<file path="config.mk">
export PLATFORM = asap7
export DESIGN_NAME = seg7_scan_driver
export DESIGN_NICKNAME = d
export VERILOG_FILES = /design/src/rtl/seg7_scan_driver.sv
export SDC_FILE = /design/constraint.sdc
export NUM_CORES = 1
export LEC_CHECK = 0
export BUFFER_PORTS_ARGS = -buffer_cell BUFx2_ASAP7_75t_R
export CORE_MARGIN = 1
export CORE_UTILIZATION = 25
export CORNER = TC
export DETAILED_ROUTE_END_ITERATION = 10
export GPL_ROUTABILITY_DRIVEN = 0
export HOLD_SLACK_MARGIN = 12.0
export SLEW_MARGIN = 20
export SYNTH_ARGS = -nofsm -noshare
export SYNTH_HDL_FRONTEND = slang
export SYNTH_SLANG_ARGS = --single-unit
</file>
<file path="constraint.sdc">
# times in ps, capacitances in fF
create_clock -name CLK -period 375 [get_ports CLK]
set_input_delay 37.5 -clock CLK [delete_from_list [all_inputs] [get_ports CLK]]
set_output_delay 37.5 -clock CLK [all_outputs]
set_load 5 [all_outputs]
</file>
<file path="src/rtl/seg7_scan_driver.sv">
`timescale 1ns/1ps
// seg7_scan_driver: time-multiplexed driver for an NDIG-digit common-anode 7-segment
// display. Scans leftmost digit first, 16 sub-phases per digit slot, with sub-phase 0
// always dark as an anti-ghosting guard and sub-phases 1..BRIGHT lit (PWM brightness).
// VALUE/DP are captured into a shadow copy only at frame start, so a frame never mixes
// two values. Optional leading-zero blanking is compiled in with `define SEG7_LZB_EN.
module seg7_scan_driver #(
    parameter int NDIG       = 4,
    parameter int PRESCALE   = 16,
    parameter int ACTIVE_LOW = 1
) (
    input  logic                CLK,
    input  logic                RST,
    input  logic [4*NDIG-1:0]   VALUE,
    input  logic [NDIG-1:0]     DP,
    input  logic [3:0]          BRIGHT,
`ifdef SEG7_LZB_EN
    input  logic                LZB,
`endif
    output logic [7:0]          SEG,
    output logic [NDIG-1:0]     DIG,
    output logic                FRAME
);

    localparam int              PW    = $clog2(PRESCALE);
    localparam int              KW    = (NDIG > 1) ? $clog2(NDIG) : 1;
    localparam logic [PW-1:0]   PLAST = PW'(PRESCALE - 1);
    localparam logic [KW-1:0]   KLAST = KW'(NDIG - 1);
    localparam logic            INV   = (ACTIVE_LOW != 0);

    // Hex font, logical active-high, {A,B,C,D,E,F,G,Dp} with Dp left clear.
    function automatic logic [7:0] font(input logic [3:0] h);
        logic [7:0] s;
        unique case (h)
            4'h0: s = 8'hFC;  4'h1: s = 8'h60;  4'h2: s = 8'hDA;  4'h3: s = 8'hF2;
            4'h4: s = 8'h66;  4'h5: s = 8'hB6;  4'h6: s = 8'hBE;  4'h7: s = 8'hE0;
            4'h8: s = 8'hFE;  4'h9: s = 8'hF6;  4'hA: s = 8'hEE;  4'hB: s = 8'h3E;
            4'hC: s = 8'h9C;  4'hD: s = 8'h7A;  4'hE: s = 8'h9E;  4'hF: s = 8'h8E;
            default: s = 8'h00;
        endcase
        return s;
    endfunction

    // Scan state and frame shadow
    logic [PW-1:0]      pcnt_q, pcnt_d;
    logic [3:0]         sub_q, sub_d;
    logic [KW-1:0]      k_q, k_d;
    logic [4*NDIG-1:0]  shadow_val_q;
    logic [NDIG-1:0]    shadow_dp_q;
    logic [7:0]         seg_q, seg_d;
    logic [NDIG-1:0]    dig_q, dig_d;
    logic               frame_q;

    logic               tick;
    logic               frame_start;
    logic [KW-1:0]      dsel;
    logic [3:0]         nib;
    logic               dpb;
    logic [NDIG-1:0]    blank_mask;
    logic               lzb_run;
    logic               lit;
    logic [7:0]         seg_log;
    logic [NDIG-1:0]    dig_log;

    // Counter next-state: prescaler, sub-phase and slot index.
    always_comb begin
        tick        = (pcnt_q == PLAST);
        frame_start = tick && (sub_q == 4'd15) && (k_q == KLAST);
        pcnt_d      = tick ? '0 : pcnt_q + 1'b1;
        sub_d       = tick ? sub_q + 4'd1 : sub_q;
        k_d         = k_q;
        if (tick && (sub_q == 4'd15)) begin
            k_d = (k_q == KLAST) ? '0 : k_q + 1'b1;
        end
    end

    // Leading-zero mask: digits from the left stay dark while their nibble and DP are both 0.
    always_comb begin
        blank_mask = '0;
        lzb_run    = 1'b0;
`ifdef SEG7_LZB_EN
        lzb_run = LZB;
        for (int i = NDIG - 1; i >= 1; i--) begin
            lzb_run       = lzb_run && (shadow_val_q[4*i +: 4] == 4'h0) && !shadow_dp_q[i];
            blank_mask[i] = lzb_run;
        end
`endif
    end

    // Output decode for the current slot: slot k shows digit NDIG-1-k.
    always_comb begin
        dsel    = KLAST - k_q;
        nib     = 4'h0;
        dpb     = 1'b0;
        lit     = 1'b0;
        dig_log = '0;
        for (int i = 0; i < NDIG; i++) begin
            if (KW'(i) == dsel) begin
                nib = shadow_val_q[4*i +: 4];
                dpb = shadow_dp_q[i];
                lit = (sub_q != 4'd0) && (sub_q <= BRIGHT) && !blank_mask[i];
            end
        end
        for (int i = 0; i < NDIG; i++) begin
            dig_log[i] = lit && (KW'(i) == dsel);
        end
        seg_log = lit ? (font(nib) | {7'b0, dpb}) : 8'h00;
        seg_d   = INV ? ~seg_log : seg_log;
        dig_d   = INV ? ~dig_log : dig_log;
    end

    // State, shadow latch and registered pin outputs.
    always_ff @(posedge CLK) begin
        if (RST) begin
            pcnt_q       <= '0;
            sub_q        <= '0;
            k_q          <= '0;
            shadow_val_q <= '0;
            shadow_dp_q  <= '0;
            frame_q      <= 1'b0;
            seg_q        <= INV ? 8'hFF : 8'h00;
            dig_q        <= INV ? '1 : '0;
        end else begin
            pcnt_q  <= pcnt_d;
            sub_q   <= sub_d;
            k_q     <= k_d;
            frame_q <= frame_start;
            seg_q   <= seg_d;
            dig_q   <= dig_d;
            if (frame_start) begin
                shadow_val_q <= VALUE;
                shadow_dp_q  <= DP;
            end
        end
    end

    assign SEG   = seg_q;
    assign DIG   = dig_q;
    assign FRAME = frame_q;

endmodule

</file>
<file path="asap7_excerpts/config.mk">
# From asap7/config.mk (excerpt)
# The design's config.mk overrides what is set with ?=.
export DONT_USE_CELLS          = *x1p*_ASAP7* *xp*_ASAP7*
export DONT_USE_CELLS          += SDF* ICG*
export MIN_ROUTING_LAYER       ?= M2
export MIN_CLK_ROUTING_LAYER   ?= M4
export MAX_ROUTING_LAYER       ?= M7
</file>
<file path="asap7_excerpts/tech.lef">
# From asap7/lef/asap7_tech_1x_201209.lef (excerpt)
LAYER M2
  TYPE ROUTING ;
  DIRECTION HORIZONTAL ;
  WIDTH 0.018 ;
  PITCH 0.045 0.036 ;
END M2
LAYER M3
  TYPE ROUTING ;
  DIRECTION VERTICAL ;
  PITCH 0.036 ;
  WIDTH 0.018 ;
END M3
LAYER M4
  TYPE ROUTING ;
  DIRECTION HORIZONTAL ;
  PITCH 0.048 ;
  WIDTH 0.024 ;
END M4
LAYER M5
  TYPE ROUTING ;
  DIRECTION VERTICAL ;
  PITCH 0.048 ;
  WIDTH 0.024 ;
END M5
LAYER M6
  TYPE ROUTING ;
  DIRECTION HORIZONTAL ;
  PITCH 0.064 ;
  WIDTH 0.032 ;
END M6
LAYER M7
  TYPE ROUTING ;
  DIRECTION VERTICAL ;
  PITCH 0.064 ;
  WIDTH 0.032 ;
  TYPE ROUTING ;
  DIRECTION VERTICAL ;
END M7
# From asap7/lef/asap7sc7p5t_28_R_1x_220121a.lef (excerpt)
SITE asap7sc7p5t
  CLASS CORE ;
  SIZE 0.054 BY 0.270 ;
END asap7sc7p5t
</file>
<file path="asap7_excerpts/setRC.tcl">
# From asap7/setRC.tcl (excerpt)
# Resistance in kohm and capacitance in fF, per um of wire. Final timing uses extracted values instead.
set_layer_rc -layer M2 -resistance 4.62311E-02 -capacitance 1.84542E-01
set_layer_rc -layer M3 -resistance 3.63251E-02 -capacitance 1.53955E-01
set_layer_rc -layer M4 -resistance 2.03083E-02 -capacitance 1.89434E-01
set_layer_rc -layer M5 -resistance 1.93005E-02 -capacitance 1.71593E-01
set_layer_rc -layer M6 -resistance 1.18619E-02 -capacitance 1.76146E-01
set_layer_rc -layer M7 -resistance 1.25311E-02 -capacitance 1.47030E-01
set_wire_rc -signal -resistance 3.23151E-02 -capacitance 1.73323E-01
set_wire_rc -clock -resistance 5.13971E-02 -capacitance 1.44549E-01
</file>
<file path="asap7_excerpts/cells.lib">
/* An excerpt, not the whole library; the values are those that the flow read. It holds, for a
   selection of cell families, the type with the most total area after synthesis of the first run.
   Some cells of the worst setup path after layout of the first run are included. Some of that
   path's arcs have their delay table, in full. Where several tables fit an arc's edges, the slowest
   sets its delay; tables that set no delay on this path are left out. Further tables are examples,
   with their first few index points only. All files have the units and conditions of the first.
   Other cells, attributes and tables are omitted. */
/* asap7/lib/NLDM/asap7sc7p5t_AO_RVT_TT_nldm_211120.lib.gz */
library (asap7sc7p5t_AO_RVT_TT_nldm_211120) {
  delay_model : table_lookup;
  capacitive_load_unit (1,ff);
  leakage_power_unit : "1pW";
  time_unit : "1ps";
  voltage_unit : "1V";
  nom_temperature : 25;
  nom_voltage : 0.7;
  operating_conditions (PVT_0P7V_25C) {
    process : 1;
    temperature : 25;
    voltage : 0.7;
  }
  lu_table_template (delay_template_7x7_x1) {
    variable_1 : input_net_transition;
    variable_2 : total_output_net_capacitance;
  }
  power_lut_template (power_template_7x7_x1) {
    variable_1 : input_transition_time;
    variable_2 : total_output_net_capacitance;
  }
  cell (AO22x2_ASAP7_75t_R) {
    area : 0.1458;
    leakage_power () {
      value : 189.949;
    }
    pin (Y) {
      direction : output;
      function : "(A1 * A2) + (B1 * B2)";
      timing () {
        related_pin : "B1";
        timing_sense : positive_unate;
        timing_type : combinational;
        when : "(!A1 * A2 * B2)";
        cell_fall (delay_template_7x7_x1) {
          index_1 ("5, 10, 20, 40, 80, 160, 320");
          index_2 ("1.44, 2.88, 5.76, 11.52, 23.04, 46.08, 92.16");
          values ( \
            "26.075, 29.6046, 35.3945, 45.5473, 64.6496, 102.234, 177.153", \
            "27.6212, 31.1223, 36.8891, 47.0587, 66.1307, 103.716, 178.652", \
            "30.5679, 34.0833, 39.8921, 50.0502, 69.1624, 106.754, 181.677", \
            "37.2346, 40.7668, 46.4842, 56.6535, 75.8342, 113.368, 188.313", \
            "47.1087, 50.7805, 56.744, 67.0725, 86.2154, 123.825, 198.741", \
            "60.7316, 64.7755, 71.0233, 81.4097, 100.723, 138.477, 213.394", \
            "79.4971, 84.0362, 90.7997, 101.474, 120.797, 158.448, 233.59" \
          );
        }
      }
      internal_power () {
        related_pin : "B2";
        when : "(!A1 * !A2 * B1)";
        rise_power (power_template_7x7_x1) {
          index_1 ("5, 10");
          index_2 ("1.44, 2.88");
          values ( \
            "0.166602, 0.174744", \
            "0.162717, 0.170307" \
          );
        }
      }
    }
    pin (A1) {
      direction : input;
      capacitance : 0.510194;
      rise_capacitance : 0.510194;
      fall_capacitance : 0.509148;
    }
    pin (A2) {
      direction : input;
      capacitance : 0.558678;
      rise_capacitance : 0.552116;
      fall_capacitance : 0.558678;
    }
    pin (B1) {
      direction : input;
      capacitance : 0.546109;
      rise_capacitance : 0.546109;
      fall_capacitance : 0.537744;
    }
    pin (B2) {
      direction : input;
      capacitance : 0.584891;
      rise_capacitance : 0.584861;
      fall_capacitance : 0.584891;
    }
  }
}
/* asap7/lib/NLDM/asap7sc7p5t_INVBUF_RVT_TT_nldm_220122.lib.gz */
library (asap7sc7p5t_INVBUF_RVT_TT_nldm_211120) {
  cell (INVx1_ASAP7_75t_R) {
    area : 0.04374;
    leakage_power () {
      value : 51.1588;
    }
    pin (Y) {
      direction : output;
      function : "!A";
    }
    pin (A) {
      direction : input;
      capacitance : 0.619928;
      rise_capacitance : 0.619928;
      fall_capacitance : 0.619647;
    }
  }
}
/* asap7/lib/NLDM/asap7sc7p5t_SEQ_RVT_TT_nldm_220123.lib */
library (asap7sc7p5t_SEQ_RVT_TT_nldm_220123) {
  power_lut_template (passive_power_template_7x1) {
    variable_1 : input_transition_time;
  }
  cell (DFFHQNx1_ASAP7_75t_R) {
    area : 0.2916;
    leakage_power () {
      value : 229.737;
    }
    pin (QN) {
      direction : output;
      function : "IQN";
    }
    pin (CLK) {
      direction : input;
      capacitance : 0.474736;
      rise_capacitance : 0.474467;
      fall_capacitance : 0.474736;
      internal_power () {
        when : "(!D * !QN)";
        fall_power (passive_power_template_7x1) {
          index_1 ("5, 10, 20");
          values ( \
            "0.573837, 0.570405, 0.564506" \
          );
        }
      }
    }
    pin (D) {
      direction : input;
      capacitance : 0.558822;
      rise_capacitance : 0.558822;
      fall_capacitance : 0.555706;
    }
    ff (IQN,IQNN) {
      clocked_on : "CLK";
      next_state : "!D";
    }
  }
}
/* asap7/lib/NLDM/asap7sc7p5t_SIMPLE_RVT_TT_nldm_211120.lib.gz */
library (asap7sc7p5t_SIMPLE_RVT_TT_nldm_211120) {
  lu_table_template (delay_template_7x7_x1) {
    variable_1 : input_net_transition;
    variable_2 : total_output_net_capacitance;
  }
  cell (AND2x2_ASAP7_75t_R) {
    area : 0.08748;
    leakage_power () {
      value : 149.786;
    }
    pin (Y) {
      direction : output;
      function : "(A * B)";
    }
    pin (A) {
      direction : input;
      capacitance : 0.483326;
      rise_capacitance : 0.483326;
      fall_capacitance : 0.470103;
    }
    pin (B) {
      direction : input;
      capacitance : 0.526322;
      rise_capacitance : 0.526025;
      fall_capacitance : 0.526322;
    }
  }
  cell (NAND2x1_ASAP7_75t_R) {
    area : 0.08748;
    leakage_power () {
      value : 91.2355;
    }
    pin (Y) {
      direction : output;
      function : "(!A) + (!B)";
    }
    pin (A) {
      direction : input;
      capacitance : 0.990183;
      rise_capacitance : 0.990183;
      fall_capacitance : 0.953971;
    }
    pin (B) {
      direction : input;
      capacitance : 0.990331;
      rise_capacitance : 0.988843;
      fall_capacitance : 0.990331;
    }
  }
  cell (OR5x1_ASAP7_75t_R) {
    area : 0.11664;
    pin (Y) {
      direction : output;
      function : "(A) + (B) + (C) + (D) + (E)";
      timing () {
        related_pin : "E";
        timing_sense : positive_unate;
        timing_type : combinational;
        cell_fall (delay_template_7x7_x1) {
          index_1 ("5, 10, 20, 40, 80, 160, 320");
          index_2 ("0.72, 1.44, 2.88, 5.76, 11.52, 23.04, 46.08");
          values ( \
            "45.4282, 49.9858, 57.2298, 69.0952, 89.6148, 127.793, 202.651", \
            "46.5301, 51.051, 58.3369, 70.1981, 90.7104, 128.885, 203.747", \
            "48.4148, 52.9409, 60.2208, 72.0801, 92.6114, 130.787, 205.631", \
            "51.6454, 56.1852, 63.4548, 75.3126, 95.836, 134.026, 208.878", \
            "56.4926, 61.1164, 68.4875, 80.4544, 101.062, 139.182, 214.048", \
            "62.7173, 67.5539, 75.1443, 87.3886, 108.389, 146.953, 221.826", \
            "71.0968, 76.2651, 84.3625, 97.1768, 118.579, 157.382, 232.573" \
          );
        }
      }
    }
    pin (A) {
      direction : input;
      capacitance : 0.516661;
      rise_capacitance : 0.516661;
      fall_capacitance : 0.515297;
    }
    pin (B) {
      direction : input;
      capacitance : 0.469667;
      rise_capacitance : 0.458156;
      fall_capacitance : 0.469667;
    }
    pin (C) {
      direction : input;
      capacitance : 0.468006;
      rise_capacitance : 0.456165;
      fall_capacitance : 0.468006;
    }
    pin (D) {
      direction : input;
      capacitance : 0.468636;
      rise_capacitance : 0.457041;
      fall_capacitance : 0.468636;
    }
    pin (E) {
      direction : input;
      capacitance : 0.505944;
      rise_capacitance : 0.493509;
      fall_capacitance : 0.505944;
    }
  }
}
</file>
Cells and area after synthesis of the first run, for the excerpt's cell types
{"cell": "DFFHQNx1", "n": 43, "area_um2": 12.539}
{"cell": "AO22x2", "n": 20, "area_um2": 2.916}
{"cell": "INVx1", "n": 37, "area_um2": 1.618}
{"cell": "AND2x2", "n": 16, "area_um2": 1.400}
{"cell": "NAND2x1", "n": 14, "area_um2": 1.225}
{"cell": "OR5x1", "n": 1, "area_um2": 0.117}
{"cell": "types not in the excerpt (24)", "n": 80, "area_um2": 10.031}
{"cell": "all cells", "n": 211, "area_um2": 29.845}

Cell delays on the worst setup path of the routed design of the first run
With extracted wires. A load is pins plus wire; the timer also models wire resistance, so a delay can differ from the table's value at that load.
{"block": "layout_launch", "kind": "reg2reg", "launch_clk_at_ps": 56.3}
{"cell": "DFFHQNx1", "arc": "CLK->QN", "edge_in_out": "rise->fall", "wire_delay_in_ps": 0.0, "input_slew_ps": 25.5, "load_cap_fF": 3.40, "cell_delay_ps": 67.6}
{"cell": "OR5x1", "arc": "E->Y", "edge_in_out": "fall->fall", "wire_delay_in_ps": 0.3, "input_slew_ps": 39.2, "load_cap_fF": 3.51, "cell_delay_ps": 65.7}
{"cell": "OR4x1", "arc": "D->Y", "edge_in_out": "fall->fall", "wire_delay_in_ps": 0.4, "input_slew_ps": 37.2, "load_cap_fF": 2.77, "cell_delay_ps": 52.4}
{"cell": "OR2x6", "arc": "B->Y", "edge_in_out": "fall->fall", "wire_delay_in_ps": 0.3, "input_slew_ps": 29.3, "load_cap_fF": 4.57, "cell_delay_ps": 33.6}
{"cell": "OA21x2", "arc": "A2->Y", "edge_in_out": "fall->fall", "wire_delay_in_ps": 0.2, "input_slew_ps": 14.0, "load_cap_fF": 14.05, "cell_delay_ps": 48.0}
{"cell": "AO22x2", "arc": "B1->Y", "edge_in_out": "fall->fall", "wire_delay_in_ps": 4.5, "input_slew_ps": 58.7, "load_cap_fF": 0.61, "cell_delay_ps": 39.8}
{"block": "layout_capture", "arrival_time_ps": 369.3, "t_required_ps": 430.9, "path_slack_ps": 61.6}

==> flow_summary.toml, run 1 <==
[timing]
setup_ws_ps = 61.60
tightest_slew_ps = 106.8
hold_viol = 0
slew_headroom_pct = 66.61
period_needed_ps = 313.4
finalSetupViolCount = 0
post-route-period-util_pct = 83.57
holdWs_ps = 13.55
finalSetupTns_ps = 0
slew_viol_final = 0
fmax_ghz = 3.191
clock_skew_ps = 4.430
rsz0062_at_grt = "no"

[detailed_routing]
route.detailed.drc = 0
wl_per_cell_um = 1.436
drt-total-wl_um = 501
vias = 1919
routed_via_density = 5.499
dr.pass1.iters = 4
drt_iter0_drc = 53
ant_nets = 0

[job]
cap_violations = 0

[critical_path]
startpoint = "sub_q[0]$_SDFFE_PP0P_"
path_cells = "OR5x1, OR4x1, OR2x6, OA21x2, AO22x2"
max_stage_delay_ps = 68
cp_max_fo = 20
crit_family = "simple AND/OR/NAND/NOR gates"
r2r-start = "sub_q[0]$_SDFFE_PP0P_"
rrSetupSlack_ps = 62
cp-end-kind = "register"
cp-start-kind = "register"
worst-setup-path-type = "register to register"
critical_path_buf_inv_count = 0
cp_slowest_cell = "DFFHQNx1"
crit_arrival_ps = 369
critPathRequiredTime_ps = 431

[cts]
root_buffer = "BUFx4"
cts_tree = "built"
h-tree-depth = 2
cts.reportedPaths.clkPinSlew_ps = 28
worstSkewPairLatency_ps = 58
cts_resized = 0
cts.sinks = 43
postCtsSetupBuffers = 0
cts_made_buffers = 5
clk_path_buf_depth = 2
holdBufCountCts = 20

[global_routing]
use_m4_pct = 1.395
grt_pass1_vias = 1802
m2_usage_pct = 9.481
use_m3_pct = 6.388
grt-ovfl-total = 0
grt_pass1_wl_um = 826
grt_max_degree = 22
grt_busiest_layer = "M2"
globalRouteTotalUtil_pct = 3.809

[synth]
yosysSeqAreaShare_pct = 42.01
ys_ff_latch = 43
synth_nets = 237
synth_cell_types = 30
yosysWarnings = 1
netlist_area_sq_um = 29.85
avgSynthCellArea_sq_um = 0.1414
syn_inst = 211

[final_layout]
area_growth_syn_to_layout_pct = 22.47
antenna_cells = 0
final-instance-count-excl-fill = 349
layout_commonest_cell = "BUFx2"
drive_gt1_share_pct = 49.81
mostFrequentLayoutCells = "58 x BUFx2, 43 x DFFHQNx1, 37 x INVx1, 20 x AO22x2, 16 x AND2x2"
utilization_pct = 31.18
layout.nets = 294

[floorplanning]
die_area_sq_um = 167.1
initial_core_util_pct = 25.46
coreArea_sq_um = 117.2
die_y_um = 12.93
ios = 39
fp-row-count = 40
fp.dieW_um = 12.93

[pwr]
irDropWorstVdd_mv = 1.545
leakage_uw = 0.03457
powerDensity_nw_per_um2 = 6372

[placement]
pre_cts_ws_ps = 60.23
io_buffers = 38
hpwl_um = 391.9
dp.cells = 321

[hold_path]
hp-start = "VALUE[13]"
hold_path.class = "primary input to register"

[outcome]
outcome = "finished, final reports clean"
routing by layer:
layer	routed length (um)	part of all wire [%]
M2	236	47
M3	208	42
M4	37	7.4
M5	18	3.6
M6	0	0
M7	0	0
sequential cells by signal (all words and copies together) (netlist names):
signal and cells:
sub_q 4, k_q 2, SEG 8, FRAME 1, DIG 4, shadow_dp_q 4, pcnt_q 4, shadow_val_q 16
synthesized netlist by cell type, drive strengths merged:
library cell	instances	share of area (%)
NOR3	1	0.98
AND3	7	2.1
NAND2	14	4.1
OA22	1	0.49
OR3	7	2.1
OA211	8	3.1
XOR2	1	0.54
INV	37	5.4
AO22	20	9.8
AO221	7	3.4
OR2	6	2.1
AOI211	5	2.9
MAJ	1	0.44
DFFHQN	43	42
OR4	2	0.68
OA21	2	0.68
XNOR2	2	1.1
OAI21	1	0.39
OR5	1	0.39
BUF	10	3.1
AOI22	1	0.49
AO211	7	5.5
AND2	16	4.7
AND4	3	1.0
AO21	4	1.2
AO222	1	0.59
NOR2	3	0.88
logic make-up (layout without fill, tap and decap cells):
group / Yosys count / after routing / share of synthesized area, %
buffers and inverters: 47 / 105 / 8.500
AND/OR/NAND/NOR: 60 / 60 / 18.91
AO/OA/AOI/OAI: 57 / 57 / 28.53
XOR/XNOR: 3 / 3 / 1.612
adder cells (fa/ha/maj): 1 / 1 / 0.4397
flip-flops: 43 / 43 / 42.01
stage by stage:
| stage | total power, uW | area, sq um |
|---|---|---|
| 6_report | 232.9 | 36.55 |
| 2_1_floorplan | 146.5 | 29.85 |
| 4_1_cts | 234.8 | 36.55 |
| 5_1_grt | 238.7 | 36.55 |
| 3_5_place_dp | 151.2 | 34.20 |
| 3_3_place_gp | 151.1 | 34.20 |
worst reg2reg max path: stages, from the launching register on:
cell and delay, ps:
DFFHQNx1 68, OR5x1 66, OR4x1 53, OR2x6 34, OA21x2 48, AO22x2 44
path summary, 6_finish.rpt:
check                                                      to  cells after the start
worst max-delay path            shadow_val_q[10]$_SDFFE_PP0P_                      5
worst min-delay path            shadow_val_q[13]$_SDFFE_PP0P_                      3
worst max register to register  shadow_val_q[10]$_SDFFE_PP0P_                      5
worst min register to register   shadow_val_q[3]$_SDFFE_PP0P_                      2
final cells by class:
cell class | instances | area, sq um
Inverter | 37 | 1.618
Clock inverter | 2 | 0.1750
Tap cell | 80 | 2.333
Timing Repair Buffer | 60 | 4.403
Fill cell | 549 | 80.67
Sequential cell | 43 | 12.54
Clock buffer | 6 | 0.7144
Multi-Input combinational cell | 121 | 14.77
report_power, final:
part           total, uW  switching (uW)  internal [uW]
Sequential           137            1.00            136
Clock               84.3            46.1           38.1
Combinational       12.1            4.38           7.65
Total                233            51.5            181
Power figures use the tool's default switching activity.
==> inputs of run 2 (changes only) <==
Clock period 375 ps to 323 ps, I/O delays scaled along.
==> run 2 against run 1 <==
Effect of this change: die area stayed put; wire length is 3.8% higher; critical path type unchanged; clock-buffer cell count is 1 higher; largest power group unchanged; highest routed layer unchanged; utilization is 1.1 points higher.
==> flow_summary.toml, run 2 (synthesis gave the netlist of run 1 again) <==
[outcome]
outcome = "finished, final reports clean"

[cts]
cts_resized = 0
cts.sinks = 43
cts.reportedPaths.clkPinSlew_ps = 24
h-tree-depth = 2
cts_tree = "built"
clk_path_buf_depth = 2
root_buffer = "BUFx4"
worstSkewPairLatency_ps = 55
cts_made_buffers = 5

[timing]
period_needed_ps = 296.2
slew_viol_final = 0
rsz0062_at_grt = "no"
finalSetupTns_ps = 0
clock_skew_ps = 2.819
finalSetupViolCount = 0
setup_ws_ps = 26.81
hold_viol = 0
fmax_ghz = 3.376
post-route-period-util_pct = 91.70
tightest_slew_ps = 104.0
slew_headroom_pct = 67.49

[critical_path]
worst-setup-path-type = "register to register"
cp-start-kind = "register"
critical_path_buf_inv_count = 0
cp-end-kind = "register"
path_cells = "OR5x1, OR4x1, OR2x6, OA21x2, AO22x2"
crit_family = "simple AND/OR/NAND/NOR gates"
reg2regPathDepth = 5
startpoint = "pcnt_q[1]$_SDFF_PP0_"
max_stage_delay_ps = 67
cp_max_fo = 20
crit_arrival_ps = 349
worstReg2RegEnd = "shadow_val_q[10]$_SDFFE_PP0P_"
r2r-start = "pcnt_q[1]$_SDFF_PP0_"
rrSetupSlack_ps = 27
cp_slowest_cell = "DFFHQNx1"
critPathRequiredTime_ps = 375

[final_layout]
layout_commonest_cell = "BUFx2"
fill_cells = 572
regArea_sq_um = 12.54
layout.nets = 312
area_growth_syn_to_layout_pct = 26.82
largest_reg_flops = 16
top_register = "shadow_val_q"
antenna_cells = 0
drive_gt1_share_pct = 52.80
multiInputGateArea_sq_um = 14.77
mostFrequentLayoutCells = "73 x BUFx2, 43 x DFFHQNx1, 37 x INVx1, 20 x AO22x2, 16 x AND2x2"

[detailed_routing]
vias = 1997
routed_via_density = 5.456
drt-total-wl_um = 520
drt_iter0_drc = 26
ant_nets = 0
dr.pass1.iters = 4
wl_per_cell_um = 1.421
route.detailed.drc = 0

[global_routing]
grt_max_degree = 22
globalRouteTotalUtil_pct = 3.804
grt_pass1_wl_um = 817
grt_pass1_vias = 1827
grt-ovfl-total = 0

[job]
cap_violations = 0

[floorplanning]
coreArea_sq_um = 117.2
initial_core_util_pct = 25.46
ios = 39
die_area_sq_um = 167.1
fp.dieW_um = 12.93
die_y_um = 12.93
fp-row-count = 40

[placement]
hpwl_um = 396.8
pre_cts_ws_ps = 25.55
io_buffers = 38

[hold_path]
hold_path.class = "primary input to register"
hp-start = "DP[0]"
hold_depth = 3
whs_endpoint = "shadow_dp_q[0]$_SDFFE_PP0P_"

[pwr]
powerDensity_nw_per_um2 = 7147
leakage_uw = 0.03605
irDropWorstVdd_mv = 2.154
run 2: cell types whose count changed in the layout (fill, tap and decap cells not counted), sizes merged:
cell,change
BUF,+19
INV,-2
run 2: repair_timing:
item / CTS / global route
setup buffers: 0 / 0
hold endpoints to repair: 20 / 12
hold buffers: 23 / 12
run 2: worst max path at each step:
| stage | end | cells past startpoint |
|---|---|---|
| floorplan | shadow_val_q[10]$_SDFFE_PP0P_ | 6 |
| global placement | shadow_val_q[0]$_SDFFE_PP0P_ | 5 |
| detailed placement | shadow_val_q[10]$_SDFFE_PP0P_ | 5 |
| CTS | shadow_val_q[10]$_SDFFE_PP0P_ | 5 |
| global route | shadow_val_q[10]$_SDFFE_PP0P_ | 5 |
| finish | shadow_val_q[10]$_SDFFE_PP0P_ | 5 |
run 2: area by class of cell:
type / count / area share (%)
inverter: 37 / 4.276
timing repair buffer: 78 / 15.22
sequential: 43 / 33.13
multi-input combinational: 121 / 39.02
tap: 80 / 6.163
clock buffer: 7 / 2.196
run 2: worst min-delay path, stage by stage:
cell and delay, ps:
BUFx2 15, BUFx2 18, AO22x2 20
run 2: per-layer routing:
layer / part of all wire, % / routed length, um / track usage (%) / up-vias
M1: - / - / - / 878
M2: 44 / 231 / 8.731 / 1012
M3: 43 / 223 / 6.609 / 85
M4: 7.7 / 40 / 1.684 / 22
M5: 4.8 / 25 / 1.839 / 0
M6: 0 / 0 / 0 / 0
M7: 0 / 0 / 0 / -
run 2: through the flow:
| step | total power [uW] | util [%] | hold slack [ps] | std cells | instance area, sq um |
|---|---|---|---|---|---|
| global placement | 175.8 | 29.40 | 57.95 | 324 | 34.47 |
| global route | 277.7 | 32.29 | 12.07 | 366 | 37.85 |
| floorplan | 170.1 | - | 40.91 | 211 | 29.85 |
| CTS | 270.2 | 31.54 | 12.01 | 354 | 36.97 |
| finish | 270.5 | 32.29 | 14.18 | 366 | 37.85 |
| detailed placement | 175.9 | 29.40 | 58.03 | 324 | 34.47 |
run 2: power breakdown:
part           internal [uW]  switching [uW]  total, uW  leakage [uW]
sequential               157           0.900        158       0.00933
combinational           11.5            6.21       17.7        0.0257
clock                   46.7            47.7       94.4       0.00104
total                    216            54.8        271        0.0361
==> inputs of run 3 (changes only) <==
Clock period 323 ps to 300 ps, I/O delays scaled along.
==> run 3 against run 2 <==
Effect of this change: cell area grew 1.7%; final cell count grew 2.2%; first-iteration DRC count grew to 2.6 times the previous value; clock power grew 12%; total power grew 9.8%; combinational power grew 20%; non-clock buffer count grew 7; largest cell class unchanged; wire length shrank 2.1%; sequential share of layout area shrank 0.54 points; clock skew grew 0.29 ps; via count grew 0.90%; utilization grew 0.53 points.
==> flow_summary.toml, run 3 (synthesis gave the netlist of run 1 again) <==
[outcome]
outcome = "finished, final reports clean"

[pwr]
irDropWorstVdd_mv = 2.140
seq_power_share_pct = 57.2
combPwrFrac_pct = 7.2
pwr-share-clk_pct = 35.6
powerDensity_nw_per_um2 = 7722
switching_share_pct = 20.92
leakage_uw = 0.03694
internal-power_uw = 234.9
p_switching_uw = 62.14

[cts]
worstSkewPairLatency_ps = 56
cts.sinks = 43
cts_tree = "built"
cts_resized = 0
clk_path_buf_depth = 2
cts_made_buffers = 5
root_buffer = "BUFx4"
cts.reportedPaths.clkPinSlew_ps = 24
h-tree-depth = 2
postCtsSetupBuffers = 0

[critical_path]
cp-end-kind = "register"
crit_arrival_ps = 338
cp_max_fo = 20
worst-setup-path-type = "register to register"
critPathRequiredTime_ps = 354
cp-start-kind = "register"

[final_layout]
layout.nets = 319
drive_gt1_share_pct = 54.08
final-instance-count-excl-fill = 374
layout_commonest_cell = "BUFx2"
top_register = "shadow_val_q"
mostFrequentLayoutCells = "77 x BUFx2, 43 x DFFHQNx1, 37 x INVx1, 20 x AO22x2, 16 x AND2x2"
antenna_cells = 0
area_growth_syn_to_layout_pct = 28.92
largest_reg_flops = 16

[floorplanning]
die_area_sq_um = 167.1
coreArea_sq_um = 117.2
fp.dieW_um = 12.93
initial_core_util_pct = 25.46
ios = 39
die_y_um = 12.93
fp-row-count = 40

[timing]
slew_headroom_pct = 66.83
tightest_slew_ps = 106.1
finalSetupTns_ps = 0
period_needed_ps = 284.2
rsz0062_at_grt = "no"
clock_skew_ps = 3.109
slew_viol_final = 0
finalSetupViolCount = 0
post-route-period-util_pct = 94.72
fmax_ghz = 3.519
hold_viol = 0

[global_routing]
globalRouteTotalUtil_pct = 3.914
grt_pass1_vias = 1924
grt_max_degree = 22
grt-ovfl-total = 0
grt_pass1_wl_um = 853

[detailed_routing]
routed_via_density = 5.388
ant_nets = 0
wl_per_cell_um = 1.361
dr.pass1.iters = 3
drt_iter0_drc = 67
vias = 2015
drt-total-wl_um = 509
route.detailed.drc = 0

[placement]
dp.cells = 327
hpwl_um = 397.1
io_buffers = 38

[job]
cap_violations = 0

[hold_path]
hold_path.class = "primary input to register"
-- run 3: critical path, stage by stage (launching register included) --
cell	delay, ps
DFFHQNx1	56
OR5x1	52
OR4x1	49
OR2x6	33
OA21x2	48
AO22x2	40
-- run 3: per-stage QoR --
stage	instance area (sq um)	setup WS [ps]	hold WS [ps]	util, %	total power [uW]
2_1_floorplan	29.85	9.487	38.61	-	183.2
3_3_place_gp	34.73	15.64	55.65	29.63	190.3
3_5_place_dp	34.73	14.24	55.70	29.63	190.4
4_1_cts	38.40	15.77	12.19	32.76	299.0
5_1_grt	38.48	5.969	12.16	32.82	304.7
6_report	38.48	15.84	12.51	32.82	297.1
-- run 3: worst paths after layout --
path,startpoint,to,slack [ps],cells past startpoint
max reg2reg,pcnt_q[3]$_SDFF_PP0_,shadow_val_q[9]$_SDFFE_PP0P_,16,5
min reg2reg,shadow_dp_q[0]$_SDFFE_PP0P_,shadow_dp_q[0]$_SDFFE_PP0P_,63,2
min,DP[2],shadow_dp_q[2]$_SDFFE_PP0P_,13,3
max,pcnt_q[3]$_SDFF_PP0_,shadow_val_q[9]$_SDFFE_PP0P_,16,5
-- run 3: power groups by stage --
stage,Sequential (uW),Clock [uW],Combinational [uW]
CTS,170,108,21.2
global placement,177,0,13.0
floorplan,178,0,5.23
global route,170,112,22.4
detailed placement,177,0,13.1
finish,170,106,21.3
-- run 3: layout make-up --
| type | instances | area [sq um] |
|---|---|---|
| fill | 586 | 78.75 |
| clock inverter | 1 | 0.07290 |
| sequential | 43 | 12.54 |
| timing repair buffer | 85 | 6.313 |
| clock buffer | 7 | 0.8311 |
| multi-input combinational | 121 | 14.77 |
| tap | 80 | 2.333 |
| inverter | 37 | 1.618 |
-- run 3: what timing repair did --
action / 4_1_cts / 5_1_grt
setup endpoints to repair: 0 / 0
hold buffers: 38 / 1
hold endpoints to repair: 20 / 1
-- run 3: routing by layer --
layer	share of wire, %	global-route usage (%)	wire length [um]
M5	3.5	1.565	18
M2	47	9.346	237
M7	0	0	0
M4	6.9	1.515	35
M3	43	6.904	218
M6	0	0	0
